===== src/rtl/mmio_uart_tx.sv =====
// mmio_uart_tx: memory-mapped 8N1 UART transmitter that snoops the MIPS
// data-memory port. Stores to TXDATA are queued in a small FIFO and
// serialised LSB first; STATUS reports FIFO fill, overflow and busy state.
module mmio_uart_tx #(
    parameter logic [31:0] BASE_ADDR    = 32'hFFFF_0000,
    parameter int          CLKS_PER_BIT = 868,
    parameter int          FIFO_DEPTH   = 8
) (
    input  logic        clk,
    input  logic        rst,
    input  logic        memwrite,
    input  logic [31:0] dataadr,
    input  logic [31:0] writedata,
    output logic        hit,
    output logic [31:0] rdata,
    output logic        uart_txd,
    output logic        fifo_full,
    output logic        tx_busy
);

    localparam int AW = $clog2(FIFO_DEPTH);
    localparam int BW = $clog2(CLKS_PER_BIT);
    localparam logic [BW-1:0] BAUD_LAST = BW'(CLKS_PER_BIT - 1);
    localparam logic [AW:0]   FULL_CNT  = (AW + 1)'(FIFO_DEPTH);

    typedef enum logic [1:0] {S_IDLE, S_START, S_DATA, S_STOP} state_t;

    state_t        r_state;
    logic [BW-1:0] r_baud;
    logic [2:0]    r_bit;
    logic [7:0]    r_shreg;
    logic          r_txd;
    logic [7:0]    r_mem [FIFO_DEPTH];
    logic [AW-1:0] r_wr;
    logic [AW-1:0] r_rd;
    logic [AW:0]   r_count;
    logic          r_ovf;

    state_t        w_state_nxt;
    logic [BW-1:0] w_baud_nxt;
    logic [2:0]    w_bit_nxt;
    logic [7:0]    w_shreg_nxt;
    logic          w_txd_nxt;
    logic          w_pop;
    logic          w_empty;
    logic          w_full;
    logic          w_push_req;
    logic          w_push;
    logic          w_ovf_set;
    logic          w_ovf_clr;
    logic [4:0]    w_cnt5;
    logic          w_unused;

    // Address decode: one 8-byte window, bit 2 picks TXDATA or STATUS
    assign hit        = (dataadr[31:3] == BASE_ADDR[31:3]);
    assign w_push_req = memwrite & hit & ~dataadr[2];
    assign w_ovf_clr  = memwrite & hit & dataadr[2] & writedata[3];

    assign w_empty    = (r_count == '0);
    assign w_full     = (r_count == FULL_CNT);
    // A full FIFO still accepts a byte when the transmitter pops in the same cycle
    assign w_push     = w_push_req & (~w_full | w_pop);
    assign w_ovf_set  = w_push_req & w_full & ~w_pop;

    // Depth 16 wraps to 0 in the 4-bit count field; full still reads back 1
    assign w_cnt5     = 5'(r_count);
    assign rdata      = hit ? {20'b0, w_cnt5[3:0], 4'b0, r_ovf, tx_busy, w_empty, w_full}
                            : 32'b0;

    assign uart_txd   = r_txd;
    assign tx_busy    = (r_state != S_IDLE);
    assign fifo_full  = w_full;

    assign w_unused   = &{1'b0, writedata[31:8], dataadr[1:0], w_cnt5[4]};

    // FIFO pointers, fill count and sticky overflow flag
    always_ff @(posedge clk or negedge rst) begin
        if (!rst) begin
            r_wr    <= '0;
            r_rd    <= '0;
            r_count <= '0;
            r_ovf   <= 1'b0;
        end else begin
            if (w_push) r_wr <= r_wr + 1'b1;
            if (w_pop)  r_rd <= r_rd + 1'b1;
            if (w_push && !w_pop)      r_count <= r_count + 1'b1;
            else if (w_pop && !w_push) r_count <= r_count - 1'b1;
            // A new overflow wins over a simultaneous clear
            r_ovf <= w_ovf_set | (r_ovf & ~w_ovf_clr);
        end
    end

    // FIFO storage and transmit shift register (data only, no reset needed)
    always_ff @(posedge clk) begin
        if (w_push) r_mem[r_wr] <= writedata[7:0];
        r_shreg <= w_shreg_nxt;
    end

    // Transmitter state, baud/bit counters and registered serial line
    always_ff @(posedge clk or negedge rst) begin
        if (!rst) begin
            r_state <= S_IDLE;
            r_baud  <= '0;
            r_bit   <= '0;
            r_txd   <= 1'b1;
        end else begin
            r_state <= w_state_nxt;
            r_baud  <= w_baud_nxt;
            r_bit   <= w_bit_nxt;
            r_txd   <= w_txd_nxt;
        end
    end

    // Frame sequencing; txd is computed one cycle ahead so it changes on the state edge
    always_comb begin
        w_state_nxt = r_state;
        w_baud_nxt  = r_baud;
        w_bit_nxt   = r_bit;
        w_shreg_nxt = r_shreg;
        w_txd_nxt   = r_txd;
        w_pop       = 1'b0;
        case (r_state)
            S_IDLE: begin
                w_txd_nxt = 1'b1;
                if (!w_empty) begin
                    w_pop       = 1'b1;
                    w_shreg_nxt = r_mem[r_rd];
                    w_baud_nxt  = '0;
                    w_txd_nxt   = 1'b0;
                    w_state_nxt = S_START;
                end
            end
            S_START: begin
                if (r_baud == BAUD_LAST) begin
                    w_baud_nxt  = '0;
                    w_bit_nxt   = '0;
                    w_txd_nxt   = r_shreg[0];
                    w_state_nxt = S_DATA;
                end else begin
                    w_baud_nxt  = r_baud + 1'b1;
                end
            end
            S_DATA: begin
                if (r_baud == BAUD_LAST) begin
                    w_baud_nxt  = '0;
                    w_shreg_nxt = {1'b0, r_shreg[7:1]};
                    if (r_bit == 3'd7) begin
                        w_txd_nxt   = 1'b1;
                        w_state_nxt = S_STOP;
                    end else begin
                        w_bit_nxt   = r_bit + 1'b1;
                        w_txd_nxt   = r_shreg[1];
                    end
                end else begin
                    w_baud_nxt  = r_baud + 1'b1;
                end
            end
            S_STOP: begin
                w_txd_nxt = 1'b1;
                if (r_baud == BAUD_LAST) begin
                    w_baud_nxt  = '0;
                    w_state_nxt = S_IDLE;
                end else begin
                    w_baud_nxt  = r_baud + 1'b1;
                end
            end
            default: begin
                w_txd_nxt   = 1'b1;
                w_state_nxt = S_IDLE;
            end
        endcase
    end

endmodule


===== config.mk =====
export PLATFORM = asap7
export DESIGN_NAME = mmio_uart_tx
export DESIGN_NICKNAME = d
export VERILOG_FILES = /design/src/rtl/mmio_uart_tx.sv
export SDC_FILE = /design/constraint.sdc
export NUM_CORES = 1
export LEC_CHECK = 0
export BUFFER_PORTS_ARGS = -buffer_cell BUFx2_ASAP7_75t_R
export CAP_MARGIN = 20
export CORE_UTILIZATION = 40
export CORNER = WC
export CTS_CLUSTER_DIAMETER = 50
export DETAILED_ROUTE_END_ITERATION = 12
export RECOVER_POWER = 50
export SKIP_LAST_GASP = 1
export SYNTH_ARGS = -nofsm -noshare
export SYNTH_HDL_FRONTEND = slang
export SYNTH_SLANG_ARGS = --single-unit

===== constraint.sdc =====
# times in ps, capacitances in fF
create_clock -name clk -period 630 [get_ports clk]
set_input_delay 126 -clock clk [delete_from_list [all_inputs] [get_ports clk]]
set_output_delay 126 -clock clk [all_outputs]
set_load 2 [all_outputs]

# After elaboration in Yosys (flattened, before gate mapping)
# Memory sizes are Yosys's and may differ from the RTL's.
# Cells that the tools add are included.
# W data, S select, Z words.
# word_totals
mem_count,1
mem_bits_rw,64
in_bits,67
regBits,35
# classes
n_mux,28
addsub,6
n_reduce_logical,15
bitwise_logic,14
n_eq_ne,13
# mem_list
memory,words,word_bits,read_ports,rd_ports_with_merged_regs,write_ports,line,rtl
r_mem,8,8,1,0,1,33,logic [7:0] r_mem [FIFO_DEPTH];
# ops
cell,n
$eq A29 B29 Y1 const B,1
$mux W10,2
$pmux W10 S2,1
$mux W8,2
$pmux W8 S2,1
$mux W12,1
$ne A2 B2 Y1 const B,6
$add A10 B1 Y10 const B,1
$eq A10 B10 Y1 const B,1
$mux W2,5
$add A3 B1 Y3 const B,3
$mux W3,3
$and A1 B1 Y1,8
$mux W1,8
$mux W4,2
$pmux W2 S4,1
$reduce_bool A2 Y1,4
$pmux W3 S2,1
$reduce_and A5 Y1,1
$add A4 B1 Y4 const B,1
$eq A2 B2 Y1 const B,2
$eq A4 B4 Y1 const B,1
$logic_not A4 Y1,1
$not A1 Y1,4
12 further kinds,15

# Logic depth before layout (Yosys ltp)
# Gate-level depths: netlist of run 1.
# logic_depth
word_depth,9
ltp_mapped,11
ltp_nobuf,10

# Worst setup path before layout of run 1
# OpenSTA, ideal clock, no wires.
# synth_path
kind,input to register
startpoint,input port dataadr[17]
endpoint,register r_count[2]
setup_slack_ps,36.6
path_stages,11
t_arrival_ps,558.8
setup_time_ps,34.6
n_path_buf,1
required_time_ps,595.4
path_cell_list,AND4x1 > AND5x1 > AND2x6 > BUFx3 > AND3x1 > AND2x2 > FAx1 > INVx1 > OR3x1 > OAI22x1 > XNOR2x2
# synth_between
elab_chain_len,7
word_cells_on_any_way,9
cone_classes,1 x eq/ne; 1 x mux; 3 x bitwise; 4 x reduce/logical
# synth_lines
element,line,rtl
from (decl),12,"input logic [31:0] dataadr,"
$eq A29 B29 Y1 (*),55,assign hit = (dataadr[31:3] == BASE_ADDR[31:3]);
$and A1 B1 Y1 (*) (2 in a row),56,assign w_push_req = memwrite & hit & ~dataadr[2];
$and A1 B1 Y1 (*),62,assign w_push = w_push_req & (~w_full | w_pop);
$logic_not A1 Y1,87,else if (w_pop && !w_push) r_count <= r_count - 1'b1;
$logic_and A1 B1 Y1,87,
$reduce_bool A2 Y1 (no source line),n/a,
to (signal assigned),86,if (w_push && !w_pop) r_count <= r_count + 1'b1;
to (signal assigned),87,
to (decl),36,logic [AW:0] r_count;
# Mark *: on every way between the ends. The rest lies on a longest branch, timed or not.
# A chain may end at the register's enable or synchronous reset.

# Final worst setup path of run 1
# layout_path
startpoint,register r_state[1]
endpoint,register r_count[2]
# layout_between
elab_chain_len,7
word_cells_on_any_way,10
cone_classes,2 x mux; 2 x bitwise; 6 x reduce/logical
# layout_lines
element,line,rtl
from (decl),28,state_t r_state;
from (signal assigned),107,r_state <= w_state_nxt;
$logic_not A2 Y1 (*),122,case (r_state)
$mux W1 (*),122,
$or A1 B1 Y1,62,
$and A1 B1 Y1,62,
$logic_not A1 Y1,87,
$logic_and A1 B1 Y1,87,
$reduce_bool A2 Y1 (no source line),n/a,
# Marks and branches as above.

==> results by group, run 1 <==
Drt
  – Via count: 5193
  – Iteration-0 DRC Markers: 88
  – Router iterations before antenna repair: 2
  – Final ANT Viol Nets: 0
  – Post-DR vias/cell: 6.68
  – Total routed wirelength: 1450 µm
  – DR WL/cell: 1.86 µm
  – Residual DRC: 0

Worst setup path
  – CP startpoint: r_state[1]
  – WS Path Type: reg -> reg
  – Setup crit end kind: flop
  – Critical path data arrival time: 663 ps
  – Worst-path fanout max: 9
  – Worst R2R Start: r_state[1]
  – Required time of the critical path: 708 ps
  – Critical Path Start Type: flop

Final layout
  – Ant diodes: 0
  – Share of layout cells above drive strength 1: 0.317
  – Area grow syn2layout: 9.87%
  – Final Util: 0.445
  – FILL cells: 996
  – # nets final: 738
  – Final Cell Area: 85.1 µm²

Synthesis
  – XOR/XNOR Fraction of Synth Area: 0.0207
  – Area share of fa/ha/maj cells after synthesis: 0.00264
  – Register area share after synthesis: 0.403
  – Distinct cells, synth: 42
  – Post-Syn Area: 77.4 µm²
  – Register bit count reported by yosys: 99
  – Simple-gate share of the synthesized area: 0.269
  – Yosys Warn Count: 1
  – Largest family of logic cells by synthesized area: simple AND/OR/NAND/NOR gates
  – Syn avg cell area: 0.130 µm²
  – Cells after Synth: 596
  – Compound-Gate Fraction of Synth Area: 0.211

STA
  – Slew Viols, Final: 0
  – Final setup fails: 0
  – Unrepaired setup endpoints after global routing: no
  – Setup TNS: 0 ps
  – Slew @ Worst Pin: 228 ps
  – Final hold violations: 0
  – Crit share post-route: 0.928
  – Min Tclk post-route: 585 ps
  – Max Clk Rate: 1710 MHz
  – Slew headroom: 0.289
  – Final Skew: 9.46 ps

Hold path
  – Worst Hold Launch: dataadr[2]
  – Worst hold-check path type: in -> reg

Floorplan
  – Initial Util: 0.405
  – Core Area: 191 µm²
  – Die area: 253 µm²
  – Die Wd: 15.9 µm
  – Chip height: 15.9 µm
  – Top Ports: 103
  – FP Rows: 51

Clock network
  – CTS resizes: 0
  – Root Buffer Master: BUFx4
  – Number of setup buffers added after CTS: 0
  – TritonCTS clock tree: built
  – H-tree depth: 3
  – Clk sinks: 99
  – Total CTS buffers: 9
  – Clock transition at the registers of the reported paths: 47 ps
  – Hold-fix buffers, CTS: 0
  – Worst-skew pair later-pin latency: 100 ps
  – Maximum clock insertion buffer count: 2

Global route
  – Total GRT Usage: 0.0707
  – Vias in the first global route: 4911
  – Total grt overflow: 0
  – First-pass GRT wire length: 2290 µm
  – Pin count of the biggest net entering global routing: 38

Place
  – Area after DPL: 83.0 µm²
  – Final HPWL from detailed placement: 1050 µm
  – Final GP Congestion: 0.535
  – Port buffer count: 52

Pwr
  – Maximum VDD drop: 1.44 mV
  – LEAKAGE: 1100 nW
  – Pwr dens: 2830 nW/µm²
  – Overall power: 241 µW

Run status
  – Status: finished, final reports clean

Job
  – MaxCap Viol Count: 0
-- worst paths after layout --
| kind | endpoint | slack [ps] | cells past startpoint |
|---|---|---|---|
| worst min-delay path | r_ovf | 32 | 2 |
| worst max register to register | r_count[2] | 45 | 10 |
| worst max-delay path | r_count[2] | 45 | 10 |
| min in group asynchronous | r_baud[6] | 53 | 1 |
| worst min register to register | r_shreg[4] | 77 | 1 |
| max in group asynchronous | uart_txd | 486 | 1 |
-- report_power, final --
part	switching, mW	internal (mW)	total [mW]
Clock	0.0547	0.0451	0.0998
Combinational	0.00630	0.00306	0.0101
Sequential	0.00000000143	0.131	0.131
Total	0.0610	0.179	0.241
-- final cells by class --
| type | instances | area, µm² | area share |
|---|---|---|---|
| multi-input combinational | 381 | 38.5 | 0.452 |
| clock inverter | 4 | 0.933 | 0.0110 |
| tie | 51 | 2.23 | 0.0262 |
| timing repair buffer | 63 | 4.71 | 0.0554 |
| clock buffer | 12 | 1.68 | 0.0197 |
| inverter | 65 | 2.84 | 0.0334 |
| tap | 102 | 2.97 | 0.0350 |
| sequential | 99 | 31.2 | 0.367 |
-- layer usage --
metal	GRT usage	routed length (µm)	share of wire	vias up
M7	0	0	0	-
M6	0	0	0	0
M5	0.0290	71	0.049	0
M4	0.0174	93	0.064	70
M3	0.137	694	0.48	221
M2	0.163	590	0.41	2827
M1	-	-	-	2075
-- registers in the layout, summed over array words and instances (netlist names) --
register and count:
r_count 4, uart_txd 1, r_rd 3, r_mem 64, r_baud 10, r_shreg 8, r_bit 3, r_wr 3
r_ovf 1, r_state 2
-- cells by family after synthesis --
kind of cell / count (synthesis)
flip-flops: 99
XOR/XNOR: 10
AND/OR/NAND/NOR: 211
other: 2
buffers and inverters: 114
AO/OA/AOI/OAI: 159
adder cells (fa/ha/maj): 1
-- cells in the mapped netlist --
master	number	area share
DFFHQNx1	72	0.27
AO21x1	68	0.077
INVx1	64	0.036
NOR2x1	56	0.063
NAND2x1	46	0.052
BUFx2	37	0.035
OA21x2	34	0.045
OA211x2	30	0.045
DFFASRHQNx1	27	0.13
OR2x2	26	0.029
OR3x1	22	0.025
AND2x2	17	0.019
AND3x1	14	0.016
XNOR2x2	10	0.021
OAI21x1	9	0.014
AND5x2	7	0.026
BUFx4f	5	0.0075
BUFx3	4	0.0045
OAI22x1	4	0.0075
OR5x1	4	0.0060
AND4x2	3	0.0045
AND5x1	3	0.0045
AO221x1	3	0.0056
AO32x1	3	0.0045
AND2x4	2	0.0038
AND4x1	2	0.0026
AO21x2	2	0.0026
AOI21x1	2	0.0030
AOI22x1	2	0.0038
BUFx12f	2	0.0068
NAND3x1	2	0.0041
NOR2x2	2	0.0038
OA22x2	2	0.0038
OR4x1	2	0.0026
AND2x6	1	0.0023
AND3x2	1	0.0013
AND3x4	1	0.0026
BUFx4	1	0.0013
FAx1	1	0.0026
INVx2	1	0.00075
TIEHIx1	1	0.00056
TIELOx1	1	0.00056
-- through the flow --
| step | setup slack (ps) | instances | hold WS (ps) |
|---|---|---|---|
| after global placement | 49.9 | 761 | 76.2 |
| final | 45.1 | 777 | 32.5 |
| after detailed placement | 45.7 | 761 | 77.6 |
| after CTS | 61.1 | 777 | 29.6 |
| after floorplan | 36.6 | 645 | 74.5 |
| after global routing | 31.5 | 777 | 26.2 |
-- layout by cell type (no fill, tap or decap), types with 2 or more instances in the layout --
| cell type | count |
|---|---|
| OAI21x1 | 9 |
| AND5x1 | 5 |
| AND2x2 | 19 |
| DFFASRHQNx1 | 27 |
| OR5x1 | 4 |
| AND3x1 | 14 |
| AND4x2 | 3 |
| INVx1 | 65 |
| XNOR2x2 | 10 |
| AO221x1 | 3 |
| AO21x1 | 68 |
| NAND2x1 | 46 |
| AO32x1 | 3 |
| OA22x2 | 2 |
| DFFHQNx1 | 72 |
| AND5x2 | 5 |
| NAND3x1 | 2 |
| OAI22x1 | 4 |
| AND4x1 | 2 |
| OR4x1 | 2 |
| OA211x2 | 30 |
| OR2x2 | 26 |
| TIELOx1 | 24 |
| AO21x2 | 2 |
| AOI21x1 | 2 |
| INVx6 | 2 |
| BUFx4 | 9 |
| BUFx2 | 61 |
| OR3x1 | 22 |
| TIEHIx1 | 27 |
| OA21x2 | 34 |
| AOI22x1 | 2 |
| NOR2x1 | 57 |
-- worst max-delay path, stage by stage, from the launching register on --
cell and delay, ps:
DFFASRHQNx1 115, AND2x2 63, OR3x1 66, AND2x2 58, AND3x1 45, AND2x2 38
FAx1 44, INVx1 23, OR3x1 47, OAI22x1 24, XNOR2x2 40
(Power assumes the default switching activity.)
==> inputs of run 2 (changes only) <==
--- a/config.mk
+++ b/config.mk
@@ -7,2 +7,3 @@
 export LEC_CHECK = 0
+export ABC_AREA = 1
 export BUFFER_PORTS_ARGS = -buffer_cell BUFx2_ASAP7_75t_R
==> constraint.sdc (replaced) <==
# times in ps, capacitances in fF
create_clock -name clk -period 630 [get_ports clk]
set_input_delay 31.5 -clock clk [delete_from_list [all_inputs] [get_ports clk]]
set_output_delay 31.5 -clock clk [all_outputs]
set_load 2 [all_outputs]
==> run 2 against run 1 <==
Effect of this change:
- clock skew fell by 0.59 ps
- worst setup slack improved by 5.7 ps
- worst hold slack got worse by 20 ps
- final cell count rose by 9.9%
- critical path depth fell by 4
- routed wire length rose by 12%
- critical path type unchanged
- critical endpoint is now r_shreg[6]
- largest power group unchanged
==> results by group, run 2 <==
Run status
  – Status: finished, final reports clean

Floorplan
  – Core Area: 207 µm² (+8.4%)
  – FP Rows: 53 (+3.9%)
  – Initial Util: 0.409 (+0.00377)
  – Die area: 274 µm² (+8.2%)
  – Top Ports: 103 (unchanged)
  – Die Wd: 16.6 µm (+4.0%)
  – Chip height: 16.6 µm (+4.0%)

Global route
  – Total GRT Usage: 0.0733 (+0.00263)
  – Total grt overflow: 0 (unchanged)
  – First-pass GRT wire length: 2640 µm (+16%)
  – Pin count of the biggest net entering global routing: 33 (-13%)
  – Vias in the first global route: 5621 (+14%)

Worst setup path
  – Critical path data arrival time: 653 ps (-10 ps)
  – WS Path Type: reg -> reg
  – Crit-path max cell delay: 130 ps (+15 ps)
  – Setup crit end kind: flop
  – Worst-path fanout max: 18 (+9)
  – CP dominant cell by count: OA21x2
  – Critical Path Start Type: flop
  – CP cell instances: INVx1, NAND2x1, OA21x2, OA21x2, AO221x1, NAND3x1
  – Required time of the critical path: 704 ps (-4 ps)
  – Slowest library cell on the worst path: DFFASRHQNx1

Synthesis
  – Yosys Warn Count: 1 (unchanged)
  – Ys flop type: DFFHQNx1
  – Area share of the largest cell type after synthesis: 0.248 (-0.0232)
  – Cells after Synth: 673 (+13%)
  – Syn avg cell area: 0.126 µm² (-3.1%)
  – Largest family of logic cells by synthesized area: compound AO/OA/AOI/OAI gates
  – Area share of fa/ha/maj cells after synthesis: 0.00241 (-0.000226)
  – XOR/XNOR Fraction of Synth Area: 0.0189 (-0.00178)
  – Compound-Gate Fraction of Synth Area: 0.309 (+0.0979)
  – Register area share after synthesis: 0.369 (-0.0346)
  – Top-count cell post-synth: OAI21x1
  – Post-Syn Area: 84.7 µm² (+9.4%)
  – Register bit count reported by yosys: 99 (unchanged)
  – Leading area contributor after synthesis: DFFHQNx1
  – Simple-gate share of the synthesized area: 0.180 (-0.0890)
  – Ys async rst share: 0.273 (unchanged)
  – Area contributors post-synth: DFFHQNx1, OAI21x1, DFFASRHQNx1
  – Distinct cells, synth: 39 (-7.1%)
  – Most frequent cells after synthesis: OAI21x1, INVx1, DFFHQNx1, BUFx2, AO21x1

Final layout
  – Multi-input gate area: 43.1 µm² (+12%)
  – FILL cells: 1104 (+11%)
  – Area grow syn2layout: 8.35%
  – Register Area: 31.2 µm² (unchanged)
  – # nets final: 811 (+9.9%)
  – Commonest non-fill, non-tap cell in the layout: OAI21x1
  – Share of layout cells above drive strength 1: 0.211 (-0.106)
  – Most frequent cells in the layout: OAI21x1, INVx1, DFFHQNx1
  – Reg with most FFs: r_mem
  – Ant diodes: 0 (unchanged)
  – Top flop regs: r_mem (64), r_baud (10), r_shreg (8)
  – Max reg flops: 64 (unchanged)

Drt
  – Total routed wirelength: 1620 µm (+12%)
  – Final ANT Viol Nets: 0 (unchanged)
  – Via count: 5802 (+12%)
  – Router iterations before antenna repair: 4 (+2)
  – Residual DRC: 0 (unchanged)
  – DR WL/cell: 1.90 µm (+2.0%)
  – Iteration-0 DRC Markers: 99 (+13%)
  – Post-DR vias/cell: 6.79 (+1.7%)

STA
  – Final Skew: 8.87 ps (-0.589 ps)
  – Final hold violations: 0 (unchanged)
  – Final setup fails: 0 (unchanged)
  – Crit share post-route: 0.919 (-0.00906)
  – Slew Viols, Final: 0 (unchanged)
  – Min Tclk post-route: 579 ps (-5.71 ps)
  – Setup TNS: 0 ps (unchanged)
  – Max Clk Rate: 1730 MHz (+0.98%)
  – Unrepaired setup endpoints after global routing: no
  – Slew @ Worst Pin: 218 ps (-9.20 ps)
  – Slew headroom: 0.317 (+0.0288)

Place
  – Final GP Congestion: 0.554 (+3.5%)
  – Port buffer count: 52 (unchanged)
  – Final HPWL from detailed placement: 1200 µm (+14%)

Job
  – MaxCap Viol Count: 0 (unchanged)

Clock network
  – Worst-skew pair later-pin latency: 100 ps (about the same)
  – Clk sinks: 99 (unchanged)
  – Total CTS buffers: 9 (unchanged)
  – CTS resizes: 0 (unchanged)
  – Clock transition at the registers of the reported paths: 46 ps (about the same)
  – Root Buffer Master: BUFx4
  – TritonCTS clock tree: built
  – Maximum clock insertion buffer count: 2 (unchanged)
  – H-tree depth: 3 (unchanged)

Pwr
  – Overall power: 232 µW (-3.8%)
  – Maximum VDD drop: 1.09 mV (-24%)
  – LEAKAGE: 1170 nW (+5.5%)
  – Pwr dens: 2530 nW/µm² (-11%)

Hold path
  – Worst hold-check path type: in -> reg
==> run 2: changes by cell type in the layout (fill, tap and decap cells not counted), sizes merged, moves of 7 or more <==
| cell | change |
|---|---|
| AND2 | -9 |
| AND5 | -10 |
| AO21 | -30 |
| INV | +59 |
| NOR2 | -19 |
| OA211 | -24 |
| OAI21 | +125 |
| OR2 | -26 |
| OR3 | -7 |
| OR4 | +7 |
| XNOR2 | -10 |
| XOR2 | +10 |
==> run 2: cells by family after synthesis <==
| family | count (synthesis) |
|---|---|
| buffers and inverters | 178 |
| AND/OR/NAND/NOR | 148 |
| adder cells (fa/ha/maj) | 1 |
| XOR/XNOR | 10 |
| other | 2 |
| AO/OA/AOI/OAI | 235 |
| flip-flops | 99 |
==> run 2: path summary, 6_finish.rpt <==
kind                               from          end  slack, ps  cells after the start
setup / recovery                r_rd[1]   r_shreg[6]         51                      6
hold / removal             writedata[6]  r_mem[1][6]         12                      3
setup reg to reg                r_rd[1]   r_shreg[6]         51                      6
hold reg to reg              r_shreg[7]   r_shreg[7]         77                      1
max in group asynchronous           rst      r_wr[0]        504                      6
min in group asynchronous           rst     uart_txd         17                      6
==> run 2: per-stage QoR <==
stage	cells	worst slack [ps]	instance area, µm²	hold WS (ps)	util
6_report	854	50.8	91.8	12.0	0.443
5_1_grt	854	26.1	91.8	8.24	0.443
4_1_cts	854	71.0	92.0	9.93	0.444
3_5_place_dp	831	71.6	89.6	78.2	0.433
3_3_place_gp	831	73.7	89.6	76.8	0.433
2_1_floorplan	722	74.4	86.8	-11.3	-
==> run 2: timing repair <==
item | 4_1_cts | 5_1_grt
setup buffers | 0 | 0
hold buffers | 7 | 0
hold endpoints to repair | 28 | 0
==> run 2: report_power, final <==
part,internal [mW],total [mW],switching (mW)
clock network,0.0366,0.0876,0.0509
registers,0.130,0.130,0.00000000503
logic,0.00416,0.0146,0.00952
==> run 2: layout make-up <==
cell class              instances  area share
clock buffers                  12      0.0160
clock inverters                 4     0.00397
inverters                     122      0.0588
multi-input cells             394       0.469
flip-flops and latches         99       0.340
well taps                     106      0.0337
tie cells                      51      0.0243
repair buffers                 66      0.0537
==> run 2: routing by layer <==
layer / wire (µm) / track usage / share of wire / vias to the layer above
M1: - / - / - / 2262
M2: 641 / 0.165 / 0.39 / 3191
M3: 811 / 0.150 / 0.50 / 279
M4: 105 / 0.0176 / 0.065 / 70
M5: 66 / 0.0236 / 0.041 / 0
M6: 0 / 0 / 0 / 0
M7: 0 / 0 / 0 / -
==> run 2: worst max-delay path: cells and delay by family, from the launching register on <==
kind	cells	cell delay, ps
and+or+nand+nor	2	154
AOI/OAI and AO/OA	3	145
DFF	1	130
buffers and inverters	1	123
==> inputs of run 3 (changes only) <==
Settings changed: CORE_UTILIZATION 40 to 58, PLACE_DENSITY from default to 0.82.
==> run 3 against run 2 <==
Effect of this change:
- final cell count decreased by 2.0%
- critical path type unchanged
- total power increased by 2.3%
- routed wire length decreased by 6.8%
- non-clock buffer count increased by 1
- worst setup slack got worse by 9.1 ps
- largest power group unchanged
- largest cell class unchanged
==> results by group, run 3 (synthesized netlist as in run 2, its figures left out) <==
Pwr
  – Maximum VDD drop: 1.85 mV (+69%)
  – Overall power: 237 µW (+2.3%)
  – LEAKAGE: 1170 nW (+0.68%)
  – Pwr dens: 2580 nW/µm² (+2.2%)

Final layout
  – Area grow syn2layout: 8.52%
  – Most frequent cells in the layout: OAI21x1, INVx1, DFFHQNx1
  – Max reg flops: 64 (unchanged)
  – Final Util: 0.642 (+0.199)
  – Reg with most FFs: r_mem
  – FILL cells: 766 (-31%)
  – Top flop regs: r_mem (64), r_baud (10), r_shreg (8)
  – # nets final: 812 (+0.12%)
  – Final Cell Area: 91.9 µm² (+0.16%)
  – Ant diodes: 0 (unchanged)
  – Share of layout cells above drive strength 1: 0.214 (+0.00239)
  – Commonest non-fill, non-tap cell in the layout: OAI21x1

STA
  – Setup TNS: 0 ps (unchanged)
  – Unrepaired setup endpoints after global routing: no
  – Final Skew: 8.89 ps (+0.0216 ps)
  – Min Tclk post-route: 588 ps (+9.08 ps)
  – Max Clk Rate: 1700 MHz (-1.5%)
  – Slew Viols, Final: 0 (unchanged)
  – Slew @ Worst Pin: 220 ps (+1.35 ps)
  – Slew headroom: 0.313 (-0.00421)
  – Crit share post-route: 0.934 (+0.0144)
  – Final setup fails: 0 (unchanged)
  – Final hold violations: 0 (unchanged)

Worst setup path
  – Required time of the critical path: 705 ps (about the same)
  – Setup crit end: r_mem[3][6]
  – Critical path data arrival time: 663 ps (+10 ps)
  – CP startpoint: r_state[0]
  – WS Path Type: reg -> reg
  – Worst R2R Start: r_state[0]
  – Worst-path fanout max: 19 (+1)
  – Worst reg-to-reg setup slack: 42 ps (-9 ps)
  – Critical Path Start Type: flop
  – Setup crit end kind: flop
  – FF-to-FF path depth: 9 (+3)
  – RR Endpoint: r_mem[3][6]

Place
  – Final HPWL from detailed placement: 1120 µm (-7.1%)
  – Area after DPL: 89.2 µm² (-0.50%)
  – Final GP Congestion: 0.544 (-1.9%)
  – Port buffer count: 52 (unchanged)

Clock network
  – Total CTS buffers: 9 (unchanged)
  – Clock transition at the registers of the reported paths: 48 ps (+2 ps)
  – Clk sinks: 99 (unchanged)
  – Worst-skew pair later-pin latency: 99 ps (about the same)
  – Root Buffer Master: BUFx4
  – H-tree depth: 3 (unchanged)
  – TritonCTS clock tree: built
  – Maximum clock insertion buffer count: 2 (unchanged)
  – Number of setup buffers added after CTS: 0 (unchanged)

Global route
  – Total grt overflow: 0 (unchanged)
  – Pin count of the biggest net entering global routing: 33 (unchanged)
  – Vias in the first global route: 5455 (-3.0%)
  – Total GRT Usage: 0.0964 (+0.0231)
  – First-pass GRT wire length: 2460 µm (-6.9%)

Drt
  – Router iterations before antenna repair: 4 (unchanged)
  – Iteration-0 DRC Markers: 57 (-42%)
  – Total routed wirelength: 1510 µm (-6.8%)
  – Final ANT Viol Nets: 0 (unchanged)
  – DR WL/cell: 1.81 µm (-4.9%)
  – Via count: 5782 (-0.34%)
  – Post-DR vias/cell: 6.91 (+1.7%)
  – Residual DRC: 0 (unchanged)

Floorplan
  – Initial Util: 0.592 (+0.183)
  – Chip height: 14.1 µm (-15%)
  – FP Rows: 44 (-17%)
  – Top Ports: 103 (unchanged)
  – Die area: 198 µm² (-28%)
  – Core Area: 143 µm² (-31%)
  – Die Wd: 14.1 µm (-15%)

Job
  – MaxCap Viol Count: 0 (unchanged)

Run status
  – Status: finished, final reports clean

Hold path
  – Worst hold-check path type: in -> reg
  – Hold depth: 3 (unchanged)
## run 3: timing repair
item | CTS | global route
endpoints found under the hold margin | 28 | 0
hold buffers | 7 | 0
gates resized for setup | 0 | 0
## run 3: worst min path at each step
stage / from / end / slack [ps]
4_1_cts: writedata[1] / r_mem[4][1] / 4
2_1_floorplan: rst / uart_txd / -11
3_3_place_gp: rst / r_bit[1] / 75
5_1_grt: writedata[1] / r_mem[0][1] / 3
6_report: writedata[1] / r_mem[4][1] / 9
3_5_place_dp: rst / r_bit[0] / 75
## run 3: layer usage
layer  vias to the layer above  routed length (µm)  global-route usage  part of all wire
M1                        2264                   -                   -                 -
M2                        3125                 534               0.207              0.35
M3                         328                 769               0.203              0.51
M4                          65                 150              0.0334             0.099
M5                           0                  58              0.0253             0.038
M6                           0                   0                   0                 0
M7                           -                   0                   0                 0
## run 3: critical path, cell delays in order, from the launching register on
cell and delay (ps):
DFFASRHQNx1 128, AND2x2 62, INVx4 25, AND3x1 47, BUFx2 55, NOR2x2 37, NAND2x2 67, BUFx5 88
OAI21x1 29, OAI21x1 18
## run 3: cell type report
class	instances	area (µm²)	share of cell area
tie	51	2.23	0.0243
timing repair buffer	67	5.00	0.0544
clock buffer	12	1.55	0.0168
sequential	99	31.2	0.340
multi-input combinational	394	43.1	0.469
clock inverter	4	0.831	0.00904
tap	88	2.57	0.0279
inverter	122	5.39	0.0587
## run 3: where the power goes
part | switching [mW] | internal [mW] | leakage [nW] | total, mW
Sequential | 0.00000000459 | 0.130 | 236 | 0.130
Clock | 0.0530 | 0.0400 | 35.5 | 0.0930
Combinational | 0.00953 | 0.00416 | 901 | 0.0146
## run 3: metrics by stage
step	hold slack [ps]	worst slack, ps	cells
after detailed placement	75.2	66.5	814
after floorplan	-11.3	74.4	722
after global placement	74.7	72.8	814
after CTS	4.15	58.4	837
final	8.81	41.7	837
after global routing	2.81	25.3	837
